This design was run with modified .lib files in place of the original ASAP7 PDK's. Gate delays, capacitances and power were changed (see the excerpt below), so these are not the results of the original ASAP7. The PDK's .lef, .gds and wire RC files are unchanged.

**src/rtl/nexusv_pkg.sv**
```systemverilog
// Shared register offsets, FSM state type and decode helper for the nexusv CLINT.
package nexusv_pkg;

    localparam logic [15:0] CLINT_MSIP_OFF        = 16'h0000;
    localparam logic [15:0] CLINT_MTIMECMP_LO_OFF = 16'h4000;
    localparam logic [15:0] CLINT_MTIMECMP_HI_OFF = 16'h4004;
    localparam logic [15:0] CLINT_MTIME_LO_OFF    = 16'hBFF8;
    localparam logic [15:0] CLINT_MTIME_HI_OFF    = 16'hBFFC;

    typedef enum logic [0:0] {
        StIdle,
        StAck
    } clint_state_e;

    // Byte offset of the addressed word; the byte-lane bits are dropped.
    function automatic logic [15:0] clint_word_off(input logic [13:0] word_idx);
        return {word_idx, 2'b00};
    endfunction

endpackage

```
**src/rtl/nexusv_clint_timebase.sv**
```systemverilog
// Prescaler plus 64-bit mtime counter with independent full-word write ports per half.
module nexusv_clint_timebase #(
    parameter int unsigned TICK_DIV = 1
) (
    input  logic        clk,
    input  logic        rst,
    input  logic        lo_we_i,
    input  logic        hi_we_i,
    input  logic [31:0] wdata_i,
    output logic [63:0] mtime_o
);

    localparam int unsigned PreW = (TICK_DIV > 1) ? $clog2(TICK_DIV) : 1;

    logic [PreW-1:0] prescale_q, prescale_d;
    logic [63:0]     mtime_q, mtime_d;
    logic            tick;

    assign tick = (prescale_q == PreW'(TICK_DIV - 1));

    always_comb begin
        prescale_d = tick ? '0 : prescale_q + PreW'(1);
    end

    // A software write replaces its half and freezes the other half for that edge,
    // so a coincident tick never carries into or out of the written word.
    always_comb begin
        mtime_d = mtime_q;
        if (lo_we_i || hi_we_i) begin
            if (lo_we_i) begin
                mtime_d[31:0] = wdata_i;
            end
            if (hi_we_i) begin
                mtime_d[63:32] = wdata_i;
            end
        end else if (tick) begin
            mtime_d = mtime_q + 64'd1;
        end
    end

    always_ff @(posedge clk or posedge rst) begin
        if (rst) begin
            prescale_q <= '0;
            mtime_q    <= '0;
        end else begin
            prescale_q <= prescale_d;
            mtime_q    <= mtime_d;
        end
    end

    assign mtime_o = mtime_q;

endmodule

```
**src/rtl/nexusv_clint.sv**
```systemverilog
// Core-local interruptor: msip, mtimecmp and mtime behind a two-state acknowledge FSM.
// Optional tear-free mtime read via shadow register: NEXUSV_CLINT_MTIME_SNAPSHOT_EN.
module nexusv_clint
    import nexusv_pkg::*;
#(
    parameter logic [31:0] BASE_ADDR = 32'h0200_0000,
    parameter int unsigned TICK_DIV  = 1
) (
    input  logic        clk,
    input  logic        rst,
    input  logic [31:0] bus_addr,
    input  logic [31:0] bus_wdata,
    input  logic        bus_write,
    input  logic        bus_valid,
    output logic [31:0] bus_rdata,
    output logic        bus_ready,
    output logic        mtip,
    output logic        msip
);

    clint_state_e state_q, state_d;
    logic [31:0]  rdata_q, rdata_d;
    logic [63:0]  mtimecmp_q, mtimecmp_d;
    logic         msip_q, msip_d;
    logic         mtip_q;

    logic [63:0]  mtime;
    logic [31:0]  mtime_hi_rd;
    logic [15:0]  off;
    logic [31:0]  rd_data;
    logic         hit, accept, wr_en, rd_en;
    logic         mt_lo_we, mt_hi_we;
    logic         unused_addr;

    assign unused_addr = ^bus_addr[1:0];
    assign off         = clint_word_off(bus_addr[15:2]);
    assign hit         = bus_valid && (bus_addr[31:16] == BASE_ADDR[31:16]);
    assign accept      = (state_q == StIdle) && hit;
    assign wr_en       = accept && bus_write;
    assign rd_en       = accept && !bus_write;
    assign mt_lo_we    = wr_en && (off == CLINT_MTIME_LO_OFF);
    assign mt_hi_we    = wr_en && (off == CLINT_MTIME_HI_OFF);

    nexusv_clint_timebase #(
        .TICK_DIV(TICK_DIV)
    ) u_timebase (
        .clk    (clk),
        .rst    (rst),
        .lo_we_i(mt_lo_we),
        .hi_we_i(mt_hi_we),
        .wdata_i(bus_wdata),
        .mtime_o(mtime)
    );

`ifdef NEXUSV_CLINT_MTIME_SNAPSHOT_EN
    logic [31:0] shadow_q, shadow_d;

    // Reading the low word freezes the high word so a following high read cannot tear.
    always_comb begin
        shadow_d = shadow_q;
        if (rd_en && (off == CLINT_MTIME_LO_OFF)) begin
            shadow_d = mtime[63:32];
        end
    end

    always_ff @(posedge clk or posedge rst) begin
        if (rst) begin
            shadow_q <= '0;
        end else begin
            shadow_q <= shadow_d;
        end
    end

    assign mtime_hi_rd = shadow_q;
`else
    assign mtime_hi_rd = mtime[63:32];
`endif

    always_comb begin
        rd_data = '0;
        case (off)
            CLINT_MSIP_OFF:        rd_data = {31'b0, msip_q};
            CLINT_MTIMECMP_LO_OFF: rd_data = mtimecmp_q[31:0];
            CLINT_MTIMECMP_HI_OFF: rd_data = mtimecmp_q[63:32];
            CLINT_MTIME_LO_OFF:    rd_data = mtime[31:0];
            CLINT_MTIME_HI_OFF:    rd_data = mtime_hi_rd;
            default:               rd_data = '0;
        endcase
    end

    always_comb begin
        msip_d     = msip_q;
        mtimecmp_d = mtimecmp_q;
        if (wr_en) begin
            case (off)
                CLINT_MSIP_OFF:        msip_d             = bus_wdata[0];
                CLINT_MTIMECMP_LO_OFF: mtimecmp_d[31:0]  = bus_wdata;
                CLINT_MTIMECMP_HI_OFF: mtimecmp_d[63:32] = bus_wdata;
                default:               ;
            endcase
        end
    end

    always_comb begin
        state_d = state_q;
        rdata_d = '0;
        case (state_q)
            StIdle: begin
                if (hit) begin
                    state_d = StAck;
                    if (!bus_write) begin
                        rdata_d = rd_data;
                    end
                end
            end
            StAck:   state_d = StIdle;
            default: state_d = StIdle;
        endcase
    end

    always_ff @(posedge clk or posedge rst) begin
        if (rst) begin
            state_q    <= StIdle;
            rdata_q    <= '0;
            mtimecmp_q <= '1;
            msip_q     <= 1'b0;
            mtip_q     <= 1'b0;
        end else begin
            state_q    <= state_d;
            rdata_q    <= rdata_d;
            mtimecmp_q <= mtimecmp_d;
            msip_q     <= msip_d;
            mtip_q     <= (mtime >= mtimecmp_q);
        end
    end

    assign bus_ready = (state_q == StAck);
    assign bus_rdata = rdata_q;
    assign mtip      = mtip_q;
    assign msip      = msip_q;

endmodule

```
**config.mk**
```make
export PLATFORM = asap7
export DESIGN_NAME = nexusv_clint
export DESIGN_NICKNAME = d
export VERILOG_FILES = /design/src/rtl/nexusv_pkg.sv /design/src/rtl/nexusv_clint_timebase.sv /design/src/rtl/nexusv_clint.sv
export SDC_FILE = /design/constraint.sdc
export NUM_CORES = 1
export LEC_CHECK = 0
export CAP_MARGIN = 5
export CORE_ASPECT_RATIO = 2
export CORE_UTILIZATION = 55
export CORNER = TC
export CTS_CLUSTER_DIAMETER = 8
export CTS_CLUSTER_SIZE = 40
export DETAILED_ROUTE_END_ITERATION = 12
export DONT_BUFFER_PORTS = 1
export PLACE_DENSITY = 0.82
export SLEW_MARGIN = 20
export SYNTH_ARGS = -nofsm -noshare
export SYNTH_HDL_FRONTEND = slang
export SYNTH_SLANG_ARGS = --single-unit
export TC_NLDM_LIB_FILES = /design/modified/asap7sc7p5t_AO_RVT_TT_nldm_211120.lib /design/modified/asap7sc7p5t_INVBUF_RVT_TT_nldm_220122.lib /design/modified/asap7sc7p5t_OA_RVT_TT_nldm_211120.lib /design/modified/asap7sc7p5t_SIMPLE_RVT_TT_nldm_211120.lib /design/modified/asap7sc7p5t_SEQ_RVT_TT_nldm_220123.lib
export TNS_END_PERCENT = 20
```
**constraint.sdc**
```tcl
# times in ps, capacitances in fF
create_clock -name clk -period 1050 [get_ports clk]
set_input_delay 52.5 -clock clk [delete_from_list [all_inputs] [get_ports clk]]
set_output_delay 52.5 -clock clk [all_outputs]
set_load 2 [all_outputs]
```
**asap7_excerpts/config.mk**
```make
# Some lines of asap7/config.mk
# The design's config.mk overrides what is set with ?=.
export DONT_USE_CELLS          = *x1p*_ASAP7* *xp*_ASAP7*
export DONT_USE_CELLS          += SDF* ICG*
export IO_PLACER_H             ?= M4
export IO_PLACER_V             ?= M5
export PLACE_DENSITY ?= 0.60
export MIN_ROUTING_LAYER       ?= M2
export MIN_CLK_ROUTING_LAYER   ?= M4
export MAX_ROUTING_LAYER       ?= M7
```
**asap7_excerpts/tech.lef**
```lef
# Some lines of asap7/lef/asap7_tech_1x_201209.lef
LAYER M2
  TYPE ROUTING ;
  DIRECTION HORIZONTAL ;
  WIDTH 0.018 ;
  PITCH 0.045 0.036 ;
END M2
LAYER M3
  TYPE ROUTING ;
  DIRECTION VERTICAL ;
  PITCH 0.036 ;
  WIDTH 0.018 ;
END M3
LAYER M4
  TYPE ROUTING ;
  DIRECTION HORIZONTAL ;
  PITCH 0.048 ;
  WIDTH 0.024 ;
END M4
LAYER M5
  TYPE ROUTING ;
  DIRECTION VERTICAL ;
  PITCH 0.048 ;
  WIDTH 0.024 ;
END M5
LAYER M6
  TYPE ROUTING ;
  DIRECTION HORIZONTAL ;
  PITCH 0.064 ;
  WIDTH 0.032 ;
END M6
LAYER M7
  TYPE ROUTING ;
  DIRECTION VERTICAL ;
  PITCH 0.064 ;
  WIDTH 0.032 ;
  TYPE ROUTING ;
  DIRECTION VERTICAL ;
END M7
# Some lines of asap7/lef/asap7sc7p5t_28_R_1x_220121a.lef
SITE asap7sc7p5t
  CLASS CORE ;
  SIZE 0.054 BY 0.270 ;
END asap7sc7p5t
```
**asap7_excerpts/setRC.tcl**
```tcl
# Some lines of asap7/setRC.tcl
# Resistance in kohm and capacitance in fF, per um of wire. Final timing uses extracted values instead.
set_layer_rc -layer M2 -resistance 4.62311E-02 -capacitance 1.84542E-01
set_layer_rc -layer M3 -resistance 3.63251E-02 -capacitance 1.53955E-01
set_layer_rc -layer M4 -resistance 2.03083E-02 -capacitance 1.89434E-01
set_layer_rc -layer M5 -resistance 1.93005E-02 -capacitance 1.71593E-01
set_layer_rc -layer M6 -resistance 1.18619E-02 -capacitance 1.76146E-01
set_layer_rc -layer M7 -resistance 1.25311E-02 -capacitance 1.47030E-01
set_wire_rc -signal -resistance 3.23151E-02 -capacitance 1.73323E-01
set_wire_rc -clock -resistance 5.13971E-02 -capacitance 1.44549E-01
```
**asap7_excerpts/modified/cells.lib**
```liberty
/* modified .lib: these are not the original PDK's values */
/* Excerpt of the modified library that the flow read. It holds, for a selection of cell families,
   the type with the most total area after synthesis (run 1). Some cells of the worst setup path
   after layout (run 1) are included. Delay tables are given for some arcs of that path, cut to the
   rows and columns near its slews and loads. Of an arc's conditions, only those that set its delay
   on the path are kept. The other tables are samples, cut to their first index points. Units and
   nominal conditions, the same in each file, are given once. Other cells, attributes and tables are
   omitted. */
/* /design/modified/asap7sc7p5t_AO_RVT_TT_nldm_211120.lib (modified) */
library (asap7sc7p5t_AO_RVT_TT_nldm_211120) {
  delay_model : table_lookup;
  capacitive_load_unit (1,ff);
  leakage_power_unit : "1pW";
  time_unit : "1ps";
  voltage_unit : "1V";
  nom_voltage : 0.7;
  lu_table_template (delay_template_7x7_x1) {
    variable_1 : input_net_transition;
    variable_2 : total_output_net_capacitance;
  }
  power_lut_template (power_template_7x7_x1) {
    variable_1 : input_transition_time;
    variable_2 : total_output_net_capacitance;
  }
  cell (AO21x1_ASAP7_75t_R) {
    area : 0.08748;
    leakage_power () {
      value : 135.893;
    }
    pin (Y) {
      direction : output;
      function : "(A1 * A2) + (B)";
      timing () {
        related_pin : "A1";
        timing_sense : positive_unate;
        timing_type : combinational;
        cell_rise (delay_template_7x7_x1) {
          index_1 ("5, 10, 20");
          index_2 ("0.72, 1.44");
          values ( \
            "13.4628, 16.1052", \
            "14.3574, 16.9985", \
            "16.0006, 18.6445" \
          );
        }
      }
      internal_power () {
        related_pin : "B";
        when : "(!A1 * !A2)";
        rise_power (power_template_7x7_x1) {
          index_1 ("5, 10");
          index_2 ("0.72, 1.44");
          values ( \
            "0.110168, 0.114587", \
            "0.105634, 0.109803" \
          );
        }
      }
    }
    pin (A1) {
      direction : input;
      capacitance : 0.544905;
      rise_capacitance : 0.544905;
      fall_capacitance : 0.536529;
    }
    pin (A2) {
      direction : input;
      capacitance : 0.55862;
      rise_capacitance : 0.55862;
      fall_capacitance : 0.558218;
    }
    pin (B) {
      direction : input;
      capacitance : 0.559322;
      rise_capacitance : 0.55322;
      fall_capacitance : 0.559322;
    }
  }
}
/* /design/modified/asap7sc7p5t_INVBUF_RVT_TT_nldm_220122.lib (modified) */
library (asap7sc7p5t_INVBUF_RVT_TT_nldm_211120) {
  lu_table_template (delay_template_7x7_x1) {
    variable_1 : input_net_transition;
    variable_2 : total_output_net_capacitance;
  }
  cell (BUFx2_ASAP7_75t_R) {
    area : 0.0729;
    leakage_power () {
      value : 109.141;
    }
    pin (Y) {
      direction : output;
      function : "A";
    }
    pin (A) {
      direction : input;
      capacitance : 0.667849;
      rise_capacitance : 0.667849;
      fall_capacitance : 0.667787;
    }
  }
  cell (BUFx3_ASAP7_75t_R) {
    area : 0.08748;
    pin (Y) {
      direction : output;
      function : "A";
      timing () {
        related_pin : "A";
        timing_sense : positive_unate;
        timing_type : combinational;
        cell_rise (delay_template_7x7_x1) {
          index_1 ("160, 320");
          index_2 ("11.52, 23.04, 46.08");
          values ( \
            "57.2867, 72.6131, 103.187", \
            "70.2437, 85.4655, 115.86" \
          );
        }
      }
    }
    pin (A) {
      direction : input;
      capacitance : 0.786987;
      rise_capacitance : 0.786987;
      fall_capacitance : 0.786957;
    }
  }
  cell (INVx1_ASAP7_75t_R) {
    area : 0.04374;
    leakage_power () {
      value : 29.6721;
    }
    pin (Y) {
      direction : output;
      function : "!A";
      timing () {
        related_pin : "A";
        timing_sense : negative_unate;
        timing_type : combinational;
        cell_fall (delay_template_7x7_x1) {
          index_1 ("10, 20");
          index_2 ("1.44, 2.88");
          values ( \
            "11.6835, 17.0623", \
            "15.3804, 21.162" \
          );
        }
      }
    }
    pin (A) {
      direction : input;
      capacitance : 0.805906;
      rise_capacitance : 0.805906;
      fall_capacitance : 0.805541;
    }
  }
}
/* /design/modified/asap7sc7p5t_OA_RVT_TT_nldm_211120.lib (modified) */
library (asap7sc7p5t_OA_RVT_TT_nldm_211120) {
  lu_table_template (delay_template_7x7_x1) {
    variable_1 : input_net_transition;
    variable_2 : total_output_net_capacitance;
  }
  power_lut_template (power_template_7x7_x1) {
    variable_1 : input_transition_time;
    variable_2 : total_output_net_capacitance;
  }
  cell (OA21x2_ASAP7_75t_R) {
    area : 0.10206;
    leakage_power () {
      value : 158.262;
    }
    pin (Y) {
      direction : output;
      function : "(A1 * B) + (A2 * B)";
      timing () {
        related_pin : "B";
        timing_sense : positive_unate;
        timing_type : combinational;
        when : "(A1 * !A2)";
        cell_fall (delay_template_7x7_x1) {
          index_1 ("5, 10");
          index_2 ("1.44, 2.88");
          values ( \
            "14.3726, 16.9121", \
            "15.9036, 18.4408" \
          );
        }
      }
      internal_power () {
        related_pin : "B";
        when : "(!A1 * A2)";
        rise_power (power_template_7x7_x1) {
          index_1 ("5, 10, 20");
          index_2 ("1.44, 2.88");
          values ( \
            "0.175065, 0.183525", \
            "0.171332, 0.179537", \
            "0.167115, 0.170913" \
          );
        }
      }
    }
    pin (A1) {
      direction : input;
      capacitance : 0.576871;
      rise_capacitance : 0.569031;
      fall_capacitance : 0.576871;
    }
    pin (A2) {
      direction : input;
      capacitance : 0.608287;
      rise_capacitance : 0.607281;
      fall_capacitance : 0.608287;
    }
    pin (B) {
      direction : input;
      capacitance : 0.59556;
      rise_capacitance : 0.59556;
      fall_capacitance : 0.587715;
    }
  }
}
/* /design/modified/asap7sc7p5t_SIMPLE_RVT_TT_nldm_211120.lib (modified) */
library (asap7sc7p5t_SIMPLE_RVT_TT_nldm_211120) {
  lu_table_template (delay_template_7x7_x1) {
    variable_1 : input_net_transition;
    variable_2 : total_output_net_capacitance;
  }
  cell (AND2x2_ASAP7_75t_R) {
    area : 0.08748;
    leakage_power () {
      value : 89.8716;
    }
    pin (Y) {
      direction : output;
      function : "(A * B)";
      timing () {
        related_pin : "A";
        timing_sense : positive_unate;
        timing_type : combinational;
        cell_rise (delay_template_7x7_x1) {
          index_1 ("5, 10");
          index_2 ("1.44, 2.88, 5.76");
          values ( \
            "13.5389, 16.0355, 20.373", \
            "14.3828, 16.8719, 21.2261" \
          );
        }
      }
    }
    pin (A) {
      direction : input;
      capacitance : 0.608991;
      rise_capacitance : 0.608991;
      fall_capacitance : 0.59233;
    }
    pin (B) {
      direction : input;
      capacitance : 0.663166;
      rise_capacitance : 0.662791;
      fall_capacitance : 0.663166;
    }
  }
  cell (MAJx2_ASAP7_75t_R) {
    area : 0.13122;
    leakage_power () {
      value : 123.884;
    }
    pin (Y) {
      direction : output;
      function : "(A * B) + (A * C) + (B * C)";
      timing () {
        related_pin : "A";
        timing_sense : positive_unate;
        timing_type : combinational;
        cell_rise (delay_template_7x7_x1) {
          index_1 ("5, 10, 20");
          index_2 ("1.44, 2.88, 5.76");
          values ( \
            "23.1149, 27.2166, 34.1809", \
            "24.6884, 28.7819, 35.7458", \
            "28.1387, 32.2162, 39.1793" \
          );
        }
      }
    }
    pin (A) {
      direction : input;
      capacitance : 0.549809;
      rise_capacitance : 0.549474;
      fall_capacitance : 0.549809;
    }
    pin (B) {
      direction : input;
      capacitance : 1.03749;
      rise_capacitance : 1.02927;
      fall_capacitance : 1.03749;
    }
    pin (C) {
      direction : input;
      capacitance : 0.882289;
      rise_capacitance : 0.882289;
      fall_capacitance : 0.881524;
    }
  }
  cell (NAND2x1_ASAP7_75t_R) {
    area : 0.08748;
    leakage_power () {
      value : 52.9166;
    }
    pin (Y) {
      direction : output;
      function : "(!A) + (!B)";
      timing () {
        related_pin : "A";
        timing_sense : negative_unate;
        timing_type : combinational;
        cell_rise (delay_template_7x7_x1) {
          index_1 ("5, 10");
          index_2 ("0.72, 1.44");
          values ( \
            "9.75447, 12.5408", \
            "11.3669, 14.2448" \
          );
        }
      }
    }
    pin (A) {
      direction : input;
      capacitance : 1.30704;
      rise_capacitance : 1.30704;
      fall_capacitance : 1.25924;
    }
    pin (B) {
      direction : input;
      capacitance : 1.30724;
      rise_capacitance : 1.30527;
      fall_capacitance : 1.30724;
    }
  }
  cell (NOR2x1_ASAP7_75t_R) {
    area : 0.08748;
    leakage_power () {
      value : 76.3184;
    }
    pin (Y) {
      direction : output;
      function : "(!A * !B)";
      timing () {
        related_pin : "A";
        timing_sense : negative_unate;
        timing_type : combinational;
        cell_rise (delay_template_7x7_x1) {
          index_1 ("20, 40");
          index_2 ("11.52, 23.04");
          values ( \
            "57.2651, 102.949", \
            "62.8441, 108.422" \
          );
        }
      }
    }
    pin (A) {
      direction : input;
      capacitance : 1.33181;
      rise_capacitance : 1.28178;
      fall_capacitance : 1.33181;
    }
    pin (B) {
      direction : input;
      capacitance : 1.35285;
      rise_capacitance : 1.35285;
      fall_capacitance : 1.34956;
    }
  }
  cell (OR3x1_ASAP7_75t_R) {
    area : 0.08748;
    leakage_power () {
      value : 78.0413;
    }
    pin (Y) {
      direction : output;
      function : "(A) + (B) + (C)";
      timing () {
        related_pin : "C";
        timing_sense : positive_unate;
        timing_type : combinational;
        cell_fall (delay_template_7x7_x1) {
          index_1 ("20, 40, 80");
          index_2 ("0.72, 1.44");
          values ( \
            "20.8789, 23.2854", \
            "23.3498, 25.78", \
            "26.8878, 29.4212" \
          );
        }
      }
    }
    pin (A) {
      direction : input;
      capacitance : 0.538273;
      rise_capacitance : 0.538273;
      fall_capacitance : 0.536365;
    }
    pin (B) {
      direction : input;
      capacitance : 0.503286;
      rise_capacitance : 0.492986;
      fall_capacitance : 0.503286;
    }
    pin (C) {
      direction : input;
      capacitance : 0.503547;
      rise_capacitance : 0.492285;
      fall_capacitance : 0.503547;
    }
  }
  cell (TIEHIx1_ASAP7_75t_R) {
    area : 0.04374;
    leakage_power () {
      value : 0.657625;
    }
    pin (H) {
      direction : output;
      function : "1";
    }
  }
  cell (XNOR2x2_ASAP7_75t_R) {
    area : 0.16038;
    leakage_power () {
      value : 231.806;
    }
    pin (Y) {
      direction : output;
      function : "(A * B) + (!A * !B)";
      timing () {
        related_pin : "A";
        timing_sense : positive_unate;
        timing_type : combinational;
        when : "B";
        cell_rise (delay_template_7x7_x1) {
          index_1 ("5, 10, 20");
          index_2 ("1.44, 2.88");
          values ( \
            "21.2269, 24.8092", \
            "22.3461, 25.928", \
            "24.5253, 28.0953" \
          );
        }
      }
    }
    pin (A) {
      direction : input;
      capacitance : 0.972655;
      rise_capacitance : 0.968393;
      fall_capacitance : 0.972655;
    }
    pin (B) {
      direction : input;
      capacitance : 0.940348;
      rise_capacitance : 0.940348;
      fall_capacitance : 0.83577;
    }
  }
}
/* /design/modified/asap7sc7p5t_SEQ_RVT_TT_nldm_220123.lib (modified) */
library (asap7sc7p5t_SEQ_RVT_TT_nldm_220123) {
  lu_table_template (delay_template_7x7) {
    variable_1 : input_net_transition;
    variable_2 : total_output_net_capacitance;
  }
  power_lut_template (passive_power_template_7x1) {
    variable_1 : input_transition_time;
  }
  cell (DFFASRHQNx1_ASAP7_75t_R) {
    area : 0.37908;
    leakage_power () {
      value : 337.609;
    }
    pin (QN) {
      direction : output;
      function : "IQN";
      timing () {
        related_pin : "CLK";
        timing_sense : non_unate;
        timing_type : rising_edge;
        cell_rise (delay_template_7x7) {
          index_1 ("5, 10, 20, 40");
          index_2 ("0.72, 1.44");
          values ( \
            "42.0545, 46.3075", \
            "43.4688, 47.7204", \
            "46.2202, 50.486", \
            "50.7951, 55.0478" \
          );
        }
      }
    }
    pin (CLK) {
      direction : input;
      capacitance : 0.601769;
      rise_capacitance : 0.601769;
      fall_capacitance : 0.599425;
      internal_power () {
        when : "(!D * !RESETN * !SETN * !QN)";
        rise_power (passive_power_template_7x1) {
          index_1 ("5, 10, 20");
          values ( \
            "0.250993, 0.248262, 0.243674" \
          );
        }
      }
    }
    pin (D) {
      direction : input;
      capacitance : 0.730183;
      rise_capacitance : 0.730183;
      fall_capacitance : 0.726382;
    }
    pin (RESETN) {
      direction : input;
      capacitance : 0.961727;
      rise_capacitance : 0.961727;
      fall_capacitance : 0.958521;
    }
    pin (SETN) {
      direction : input;
      capacitance : 1.40329;
      rise_capacitance : 1.40041;
      fall_capacitance : 1.40329;
    }
    ff (IQN,IQNN) {
      clear : "!SETN";
      clocked_on : "CLK";
      next_state : "!D";
      preset : "!RESETN";
    }
  }
}
```
# results with the modified .lib
; ---- Use of the excerpt's cells after synthesis (run 1)
[synth_cells_by_type]
columns = cell, n, total_area_um2
row1 = DFFASRHQNx1, 163, 61.790
row2 = OA21x2, 93, 9.492
row3 = AO21x1, 91, 7.961
row4 = NAND2x1, 82, 7.173
row5 = INVx1, 140, 6.124
row6 = NOR2x1, 54, 4.724
row7 = OR3x1, 51, 4.461
row8 = BUFx2, 55, 4.010
row9 = XNOR2x2, 25, 4.010
row10 = AND2x2, 39, 3.412
row11 = MAJx2, 17, 2.231
row12 = BUFx3, 1, 0.087
row13 = TIEHIx1, 1, 0.044
row14 = other types (28), 265, 33.257
row15 = all cells, 1077, 148.774

; ---- Worst setup path after layout (run 1), arc by arc
; Extracted parasitics: loads include the wires, and delays are computed at the effective capacitance, not at the whole load.
[layout_launch]
path_type = reg2reg
launch_clk_at_ps = 88.7
[layout_arcs]
columns = cell, pins, edges, wire_delay_in_ps, input_slew_ps, load_cap_fF, arc_delay_ps
row1 = DFFASRHQNx1, CLK->QN, rise->rise, 0.0, 14.8, 0.87, 45.6
row2 = INVx1, A->Y, rise->fall, 0.1, 16.5, 2.76, 19.1
row3 = OR5x1, A->Y, fall->fall, 0.1, 25.9, 1.85, 32.0
row4 = OR4x1, B->Y, fall->fall, 0.2, 16.8, 5.42, 37.9
row5 = NOR2x1, A->Y, fall->rise, 0.9, 32.2, 18.63, 84.5
row6 = BUFx3, A->Y, rise->rise, 5.6, 184.0, 26.37, 74.3
row7 = NOR3x1, A->Y, rise->fall, 12.5, 96.8, 3.11, 41.2
row8 = OR3x1, C->Y, fall->fall, 0.2, 44.8, 0.65, 23.5
row9 = OA21x2, B->Y, fall->fall, 0.0, 8.4, 0.73, 14.1
row10 = OA21x2, B->Y, fall->fall, 0.1, 9.0, 0.78, 14.4
[layout_capture]
arrival_time_ps = 495.2
required_time_ps = 1129.1
path_slack_ps = 633.9

# results with the modified .lib
==> results of run 1 <==
## registers in the layout (all words and copies together) (netlist names)
register and flops:
mtip 1, bus_ready 1, u_timebase.mtime_o 64, mtimecmp_q 64, bus_rdata 32, msip 1
## cell families after synthesis
logic type | after synthesis | share of synthesized area
buf+inv | 199 | 0.07105
simple gates | 319 | 0.1974
other cells | 1 | 0.0002940
xor+xnor | 31 | 0.03342
compound gates | 347 | 0.2675
fa+ha+maj | 17 | 0.01499
flops | 163 | 0.4153
## worst max path at each step
stage,end,slack (ps),from
final,u_timebase.mtime_o[28]$_DFFE_PP0P_,634,bus_ready$_DFF_PP0_
after CTS,u_timebase.mtime_o[28]$_DFFE_PP0P_,649,bus_ready$_DFF_PP0_
after global routing,u_timebase.mtime_o[28]$_DFFE_PP0P_,627,bus_ready$_DFF_PP0_
after global placement,mtimecmp_q[17]$_DFFE_PP1P_,596,bus_addr[6]
after detailed placement,mtimecmp_q[17]$_DFFE_PP1P_,594,bus_addr[6]
after floorplan,mtimecmp_q[0]$_DFFE_PP1P_,473,rst
## cell type report
| type | instances | area (sq um) |
|---|---|---|
| clock buffers | 20 | 5.613 |
| clock inverters | 12 | 1.196 |
| fillers | 1395 | 92.23 |
| inverters | 141 | 6.284 |
| multi-input cells | 714 | 76.37 |
| flip-flops and latches | 163 | 61.79 |
| well taps | 170 | 4.957 |
| tie cells | 163 | 7.130 |
| repair buffers | 120 | 9.637 |
## power by group through the flow
stage	registers (mW)	logic, mW	clock network, mW
floorplan	0.119	0.0144	0
finish	0.117	0.0263	0.286
global placement	0.119	0.0150	0
global route	0.116	0.0275	0.293
detailed placement	0.119	0.0151	0
CTS	0.117	0.0239	0.286
## through the flow
stage | util | cells | setup WS, ps | hold WS, ps | power, mW
final | 0.6522 | 1503 | 633.9 | 3.021 | 0.4286
after global placement | 0.5927 | 1358 | 596.2 | 51.66 | 0.1345
after detailed placement | 0.5927 | 1358 | 593.7 | 52.86 | 0.1345
after global routing | 0.6522 | 1503 | 627.1 | 0.3163 | 0.4364
after CTS | 0.6478 | 1497 | 648.6 | 0.6460 | 0.4269
after floorplan | - | 1239 | 473.4 | 48.96 | 0.1338
## cells in the mapped netlist, types with 2 or more instances
library cell    n
AO32x1         25
AND4x1          7
AO21x1         91
XNOR2x2        25
OA222x2        33
AO222x2         2
AO22x1         13
AND3x1         12
AO221x1        10
NAND2x1        82
OAI21x1         7
AOI22x1         8
NOR2x1         54
OA211x2        49
OR5x1          15
XOR2x2          6
OR3x1          51
OA22x2          2
AO211x2         2
MAJx2          17
OR4x1          18
AOI21x1         7
OR2x2          30
BUFx6f          2
INVx1         140
NOR3x1          5
DFFASRHQNx1   163
OA21x2         93
OAI22x1         2
AND2x2         39
BUFx2          55
NAND3x1         3
## what timing repair did
action | 4_1_cts | 5_1_grt
hold buffers | 107 | 4
endpoints found under the hold margin | 162 | 21
resized for setup | 0 | 0
## metal layers
metal	track usage	wire length (microns)
M7	0	0
M6	0	0
M5	0.04707	171
M4	0.02776	348
M3	0.3140	2147
M2	0.2372	954
## layout by cell type, fill, tap and decap left out, types with 13 or more instances in the layout
cell type | Yosys | final
OA222x2 | 33 | 33
XNOR2x2 | 25 | 25
OA21x2 | 93 | 93
INVx1 | 140 | 139
OR5x1 | 15 | 15
OA211x2 | 49 | 49
BUFx16f | 0 | 16
AO21x1 | 91 | 91
NAND2x1 | 82 | 82
OR4x1 | 18 | 18
TIEHIx1 | 1 | 163
NOR2x1 | 54 | 54
OR2x2 | 30 | 30
MAJx2 | 17 | 17
AO32x1 | 25 | 25
DFFASRHQNx1 | 163 | 163
AO22x1 | 13 | 13
AND2x2 | 39 | 39
BUFx2 | 55 | 112
OR3x1 | 51 | 51
## worst max-delay path: stages, from the launching register on
cell and delay [ps]:
DFFASRHQNx1 46, INVx1 19, OR5x1 32, OR4x1 38
NOR2x1 85, BUFx3 74, NOR3x1 41, OR3x1 24
OA21x2 14, OA21x2 14
==> results.toml, run 1 <==
[setup_path]
cp-end-kind = "flip-flop"
ff2ff_setup_slack_ps = 634
worstRegToRegCells = 9
r2r-start = "bus_ready$_DFF_PP0_"
cp.arrival_ps = 495
worstSetupStartpointType = "flip-flop"
critPathMaxFanout = 23
cp_data_required_time_ps = 1129
path_class = "reg2reg"
reg2reg_to = "u_timebase.mtime_o[28]$_DFFE_PP0P_"

[routing]
first_iter_violations = 267
drc_errors = 0
vias = 11610
drt-total-wl_microns = 3622
vias_per_cell = 7.727
firstDrtPassIters = 4
drtAntennaViolNets = 0
wl_per_cell_microns = 2.410

[timing]
fmaxAchievable_ghz = 2.403
rsz0062_at_grt = "no"
finalCriticalPeriod_ps = 416.1
setup_viol = 0
finalClockSkew_ps = 8.686
report.final.slew_viol_count = 0
worst_slew_pin_slew_ps = 247.3
fin_tns_setup_ps = 0
finalHoldViolations = 0
slew_headroom = 0.2272
min_period_over_period = 0.3963

[power_and_ir_drop]
peakVddDrop_uv = 1766
powerDensity_nw_per_um2 = 2478
switchingPower_mw = 0.1166
swShare = 0.2721
p_comb_frac = 0.061
p_int_mw = 0.3119
power.leakage_nw = 136.1
seq_power_share = 0.272
clkPwrFrac = 0.667

[floorplanning]
die_height_microns = 25.26
row_count = 85
die_area_sq_um = 344.2
coreArea_sq_um = 265.2
chipWidth_microns = 13.63
io_pins = 103
start_util = 0.5610

[hold_path]
hp-start = "bus_addr[19]"
min_path_cells = 3
hold_path.class = "in2reg"
hold_end = "bus_ready$_DFF_PP0_"

[placement]
postPlaceCellArea_sq_um = 157.2
io_buffers = 0
place.detailed.hpwl_microns = 2445
gp_congestion = 0.6004

[clocking]
post-cts-setup-buffers = 0
h-tree-depth = 4
tritoncts = "built"
cts.sinks = 163
clock-root-buffer = "BUFx8"
clkTransAtPathRegs_ps = 15
cts.path.max_buffers = 2
cts_buffers = 17
clk_latency_ps = 90

[layout]
n_antenna_cell = 0
syn_to_final_growth_pct = 16.27
layout-drive-gt1-share = 0.3421
nets = 1388
design_area_sq_um = 173.0

[global_route]
first_global_vias = 10770
grt_pass1_wl_microns = 5584
track_usage = 0.1305
grt_remaining_overflow = 0
grt_start_max_net_pins = 98

[logic_synthesis]
synth.distinct_cells = 41
synthArstFlopShare = 1.000
synth_top_cell_by_area = "DFFASRHQNx1"
yosysTopAreaCellShare = 0.4153
synth_area_per_cell_sq_um = 0.1381
synthCells = 1077
synth_seq_area_share = 0.4153
synthFlopType = "DFFASRHQNx1"
yosys_register_bits = 163
ys_top_cells_by_area = "DFFASRHQNx1 42%, OA21x2 6.4%, AO21x1 5.4%"
yosys_warnings = 1
synth_area_sq_um = 148.8

[run]
max-cap-violations = 0

[status]
status = "finished, final reports clean"
No activity file was read; power rests on OpenSTA's default activity.
==> inputs of run 2 (changes only) <==
--- a/config.mk
+++ b/config.mk
@@ -13,7 +13,7 @@
 export CTS_CLUSTER_SIZE = 40
 export DETAILED_ROUTE_END_ITERATION = 12
 export DONT_BUFFER_PORTS = 1
-export PLACE_DENSITY = 0.82
+export PLACE_DENSITY = 0.79
 export SLEW_MARGIN = 20
 export SYNTH_ARGS = -nofsm -noshare
 export SYNTH_HDL_FRONTEND = slang
==> constraint.sdc (replaced) <==
# times in ps, capacitances in fF
create_clock -name clk -period 435 [get_ports clk]
set_input_delay 21.75 -clock clk [delete_from_list [all_inputs] [get_ports clk]]
set_output_delay 21.75 -clock clk [all_outputs]
set_load 2 [all_outputs]
# results with the modified .lib
==> results.toml, run 2 (synthesized netlist as in run 1, its figures left out) <==
[setup_path]
path_class = "reg2reg"
worstSetupStartpointType = "flip-flop"
critPathMaxFanout = 9
crit_top_cell = "OR5x1"
cp_slowest_cell = "DFFASRHQNx1"
r2r-start = "u_timebase.mtime_o[0]$_DFFE_PP0P_"
cp.arrival_ps = 431
reg2reg_to = "u_timebase.mtime_o[63]$_DFFE_PP0P_"
ff2ff_setup_slack_ps = 74
cp-end-kind = "flip-flop"
worstRegToRegCells = 8
critPathMaxStageDelay_ps = 67
crit_chain = "OR4x2 > OR5x1 > OR4x1 > OR5x1 > OR3x2 > OR5x1 > INVx1 > AO221x2"
cp_data_required_time_ps = 505

[power_and_ir_drop]
peakVddDrop_uv = 4899
powerDensity_nw_per_um2 = 5849
power.leakage_nw = 144.3
power_mw = 1.050

[floorplanning]
io_pins = 103
die_height_microns = 25.26
die_area_sq_um = 344.2
chipWidth_microns = 13.63
start_util = 0.5610
row_count = 85
coreArea_sq_um = 265.2

[timing]
report.final.slew_viol_count = 0
finalClockSkew_ps = 12.28
rsz0062_at_grt = "no"
timing.final.ws_setup_ps = 73.62
setup_viol = 0
min_period_over_period = 0.8308
slew_headroom = 0.4017
fmaxAchievable_ghz = 2.767
fin_tns_setup_ps = 0
finalCriticalPeriod_ps = 361.4
finalHoldViolations = 0
worst_slew_pin_slew_ps = 191.5

[layout]
layout-drive-gt1-share = 0.3859
postLayoutCoreUtil = 0.6768
final_common_cell = "BUFx2"
syn_to_final_growth_pct = 20.65
n_antenna_cell = 0
nets = 1483
fill_cells = 1400
final_cell_mix = "198 x BUFx2, 163 x DFFASRHQNx1, 163 x TIEHIx1, 139 x INVx1, 93 x OA21x2"

[routing]
wl_m3_microns = 2264
m4_length_microns = 356
vias = 12090
drt-m2-wl_microns = 995
first_iter_violations = 248
drt-total-wl_microns = 3787
vias_per_cell = 7.564
drc_errors = 0
wl_per_cell_microns = 2.370
drtAntennaViolNets = 0
firstDrtPassIters = 4

[hold_path]
hp-start = "bus_wdata[4]"
hold_end = "u_timebase.mtime_o[36]$_DFFE_PP0P_"
hold_path.class = "in2reg"
min_path_cells = 5

[clocking]
tritoncts = "built"
clock-root-buffer = "BUFx8"
h-tree-depth = 4
clkTransAtPathRegs_ps = 15
cts.sinks = 163
cts.path.max_buffers = 2
clk_latency_ps = 92
cts_buffers = 17

[global_route]
grt_start_max_net_pins = 51
grt_remaining_overflow = 0
grt_pass1_wl_microns = 5818
track_usage = 0.1357
first_global_vias = 11370

[placement]
gp_congestion = 0.6016
io_buffers = 0
pre_cts_ws_ps = 77.31
place.detailed.hpwl_microns = 2582

[status]
status = "finished, final reports clean"

[run]
max-cap-violations = 0
==> run 2: changes by cell type in the layout (fill, tap and decap cells not counted), sizes merged <==
cell | before | now
CKINVDC | 1 | 0
BUF | 140 | 239
INV | 152 | 149
==> run 2: worst max-delay path by stage <==
stage / start / slack, ps / to / cells after the start
after floorplan: rst / 62 / mtimecmp_q[0]$_DFFE_PP1P_ / 1
after CTS: u_timebase.mtime_o[0]$_DFFE_PP0P_ / 81 / u_timebase.mtime_o[63]$_DFFE_PP0P_ / 8
final: u_timebase.mtime_o[0]$_DFFE_PP0P_ / 74 / u_timebase.mtime_o[63]$_DFFE_PP0P_ / 8
after global routing: u_timebase.mtime_o[0]$_DFFE_PP0P_ / 71 / u_timebase.mtime_o[63]$_DFFE_PP0P_ / 8
after global placement: bus_addr[6] / 80 / bus_rdata[8]$_DFF_PP0_ / 8
after detailed placement: bus_addr[6] / 77 / bus_rdata[9]$_DFF_PP0_ / 8
==> run 2: what timing repair did <==
| item | 4_1_cts | 5_1_grt |
|---|---|---|
| endpoints found under the hold margin | 205 | 2 |
| setup buffers | 0 | 0 |
| hold buffers | 195 | 2 |
==> run 2: per-layer routing <==
layer	global-route usage	up-vias	part of all wire
M1	-	4347	-
M2	0.2447	6713	0.26
M3	0.3322	885	0.60
M4	0.02741	143	0.094
M5	0.04426	0	0.045
M6	0	0	0
M7	0	-	0
==> run 2: worst max-delay path: cells and delay by family (launching register included) <==
kind,cells,cell delay [ps]
simple gates,6,242
buf+inv,1,10
compound gates,1,17
flops,1,67
==> run 2: area by class of cell <==
class | count | area (sq um) | area share
inverter | 141 | 6.284 | 0.03501
timing repair buffer | 215 | 16.33 | 0.09098
clock buffer | 24 | 6.036 | 0.03363
tie | 163 | 7.130 | 0.03972
tap | 170 | 4.957 | 0.02762
sequential | 163 | 61.79 | 0.3442
multi-input combinational | 714 | 76.37 | 0.4255
clock inverter | 8 | 0.5978 | 0.003330
==> run 2: power breakdown <==
group / internal (mW) / switching, mW
logic: 0.0322 / 0.0415
clock network: 0.460 / 0.235
registers: 0.281 / 0.00000146
total: 0.773 / 0.276
==> run 2: per-stage QoR <==
stage / hold WS [ps] / std cells / instance area, sq um
3_3_place_gp: 25.11 / 1369 / 158.4
2_1_floorplan: 27.72 / 1239 / 155.9
5_1_grt: 0.1694 / 1598 / 179.5
3_5_place_dp: 28.57 / 1369 / 158.4
4_1_cts: 0.1237 / 1596 / 179.3
6_report: 0.3457 / 1598 / 179.5
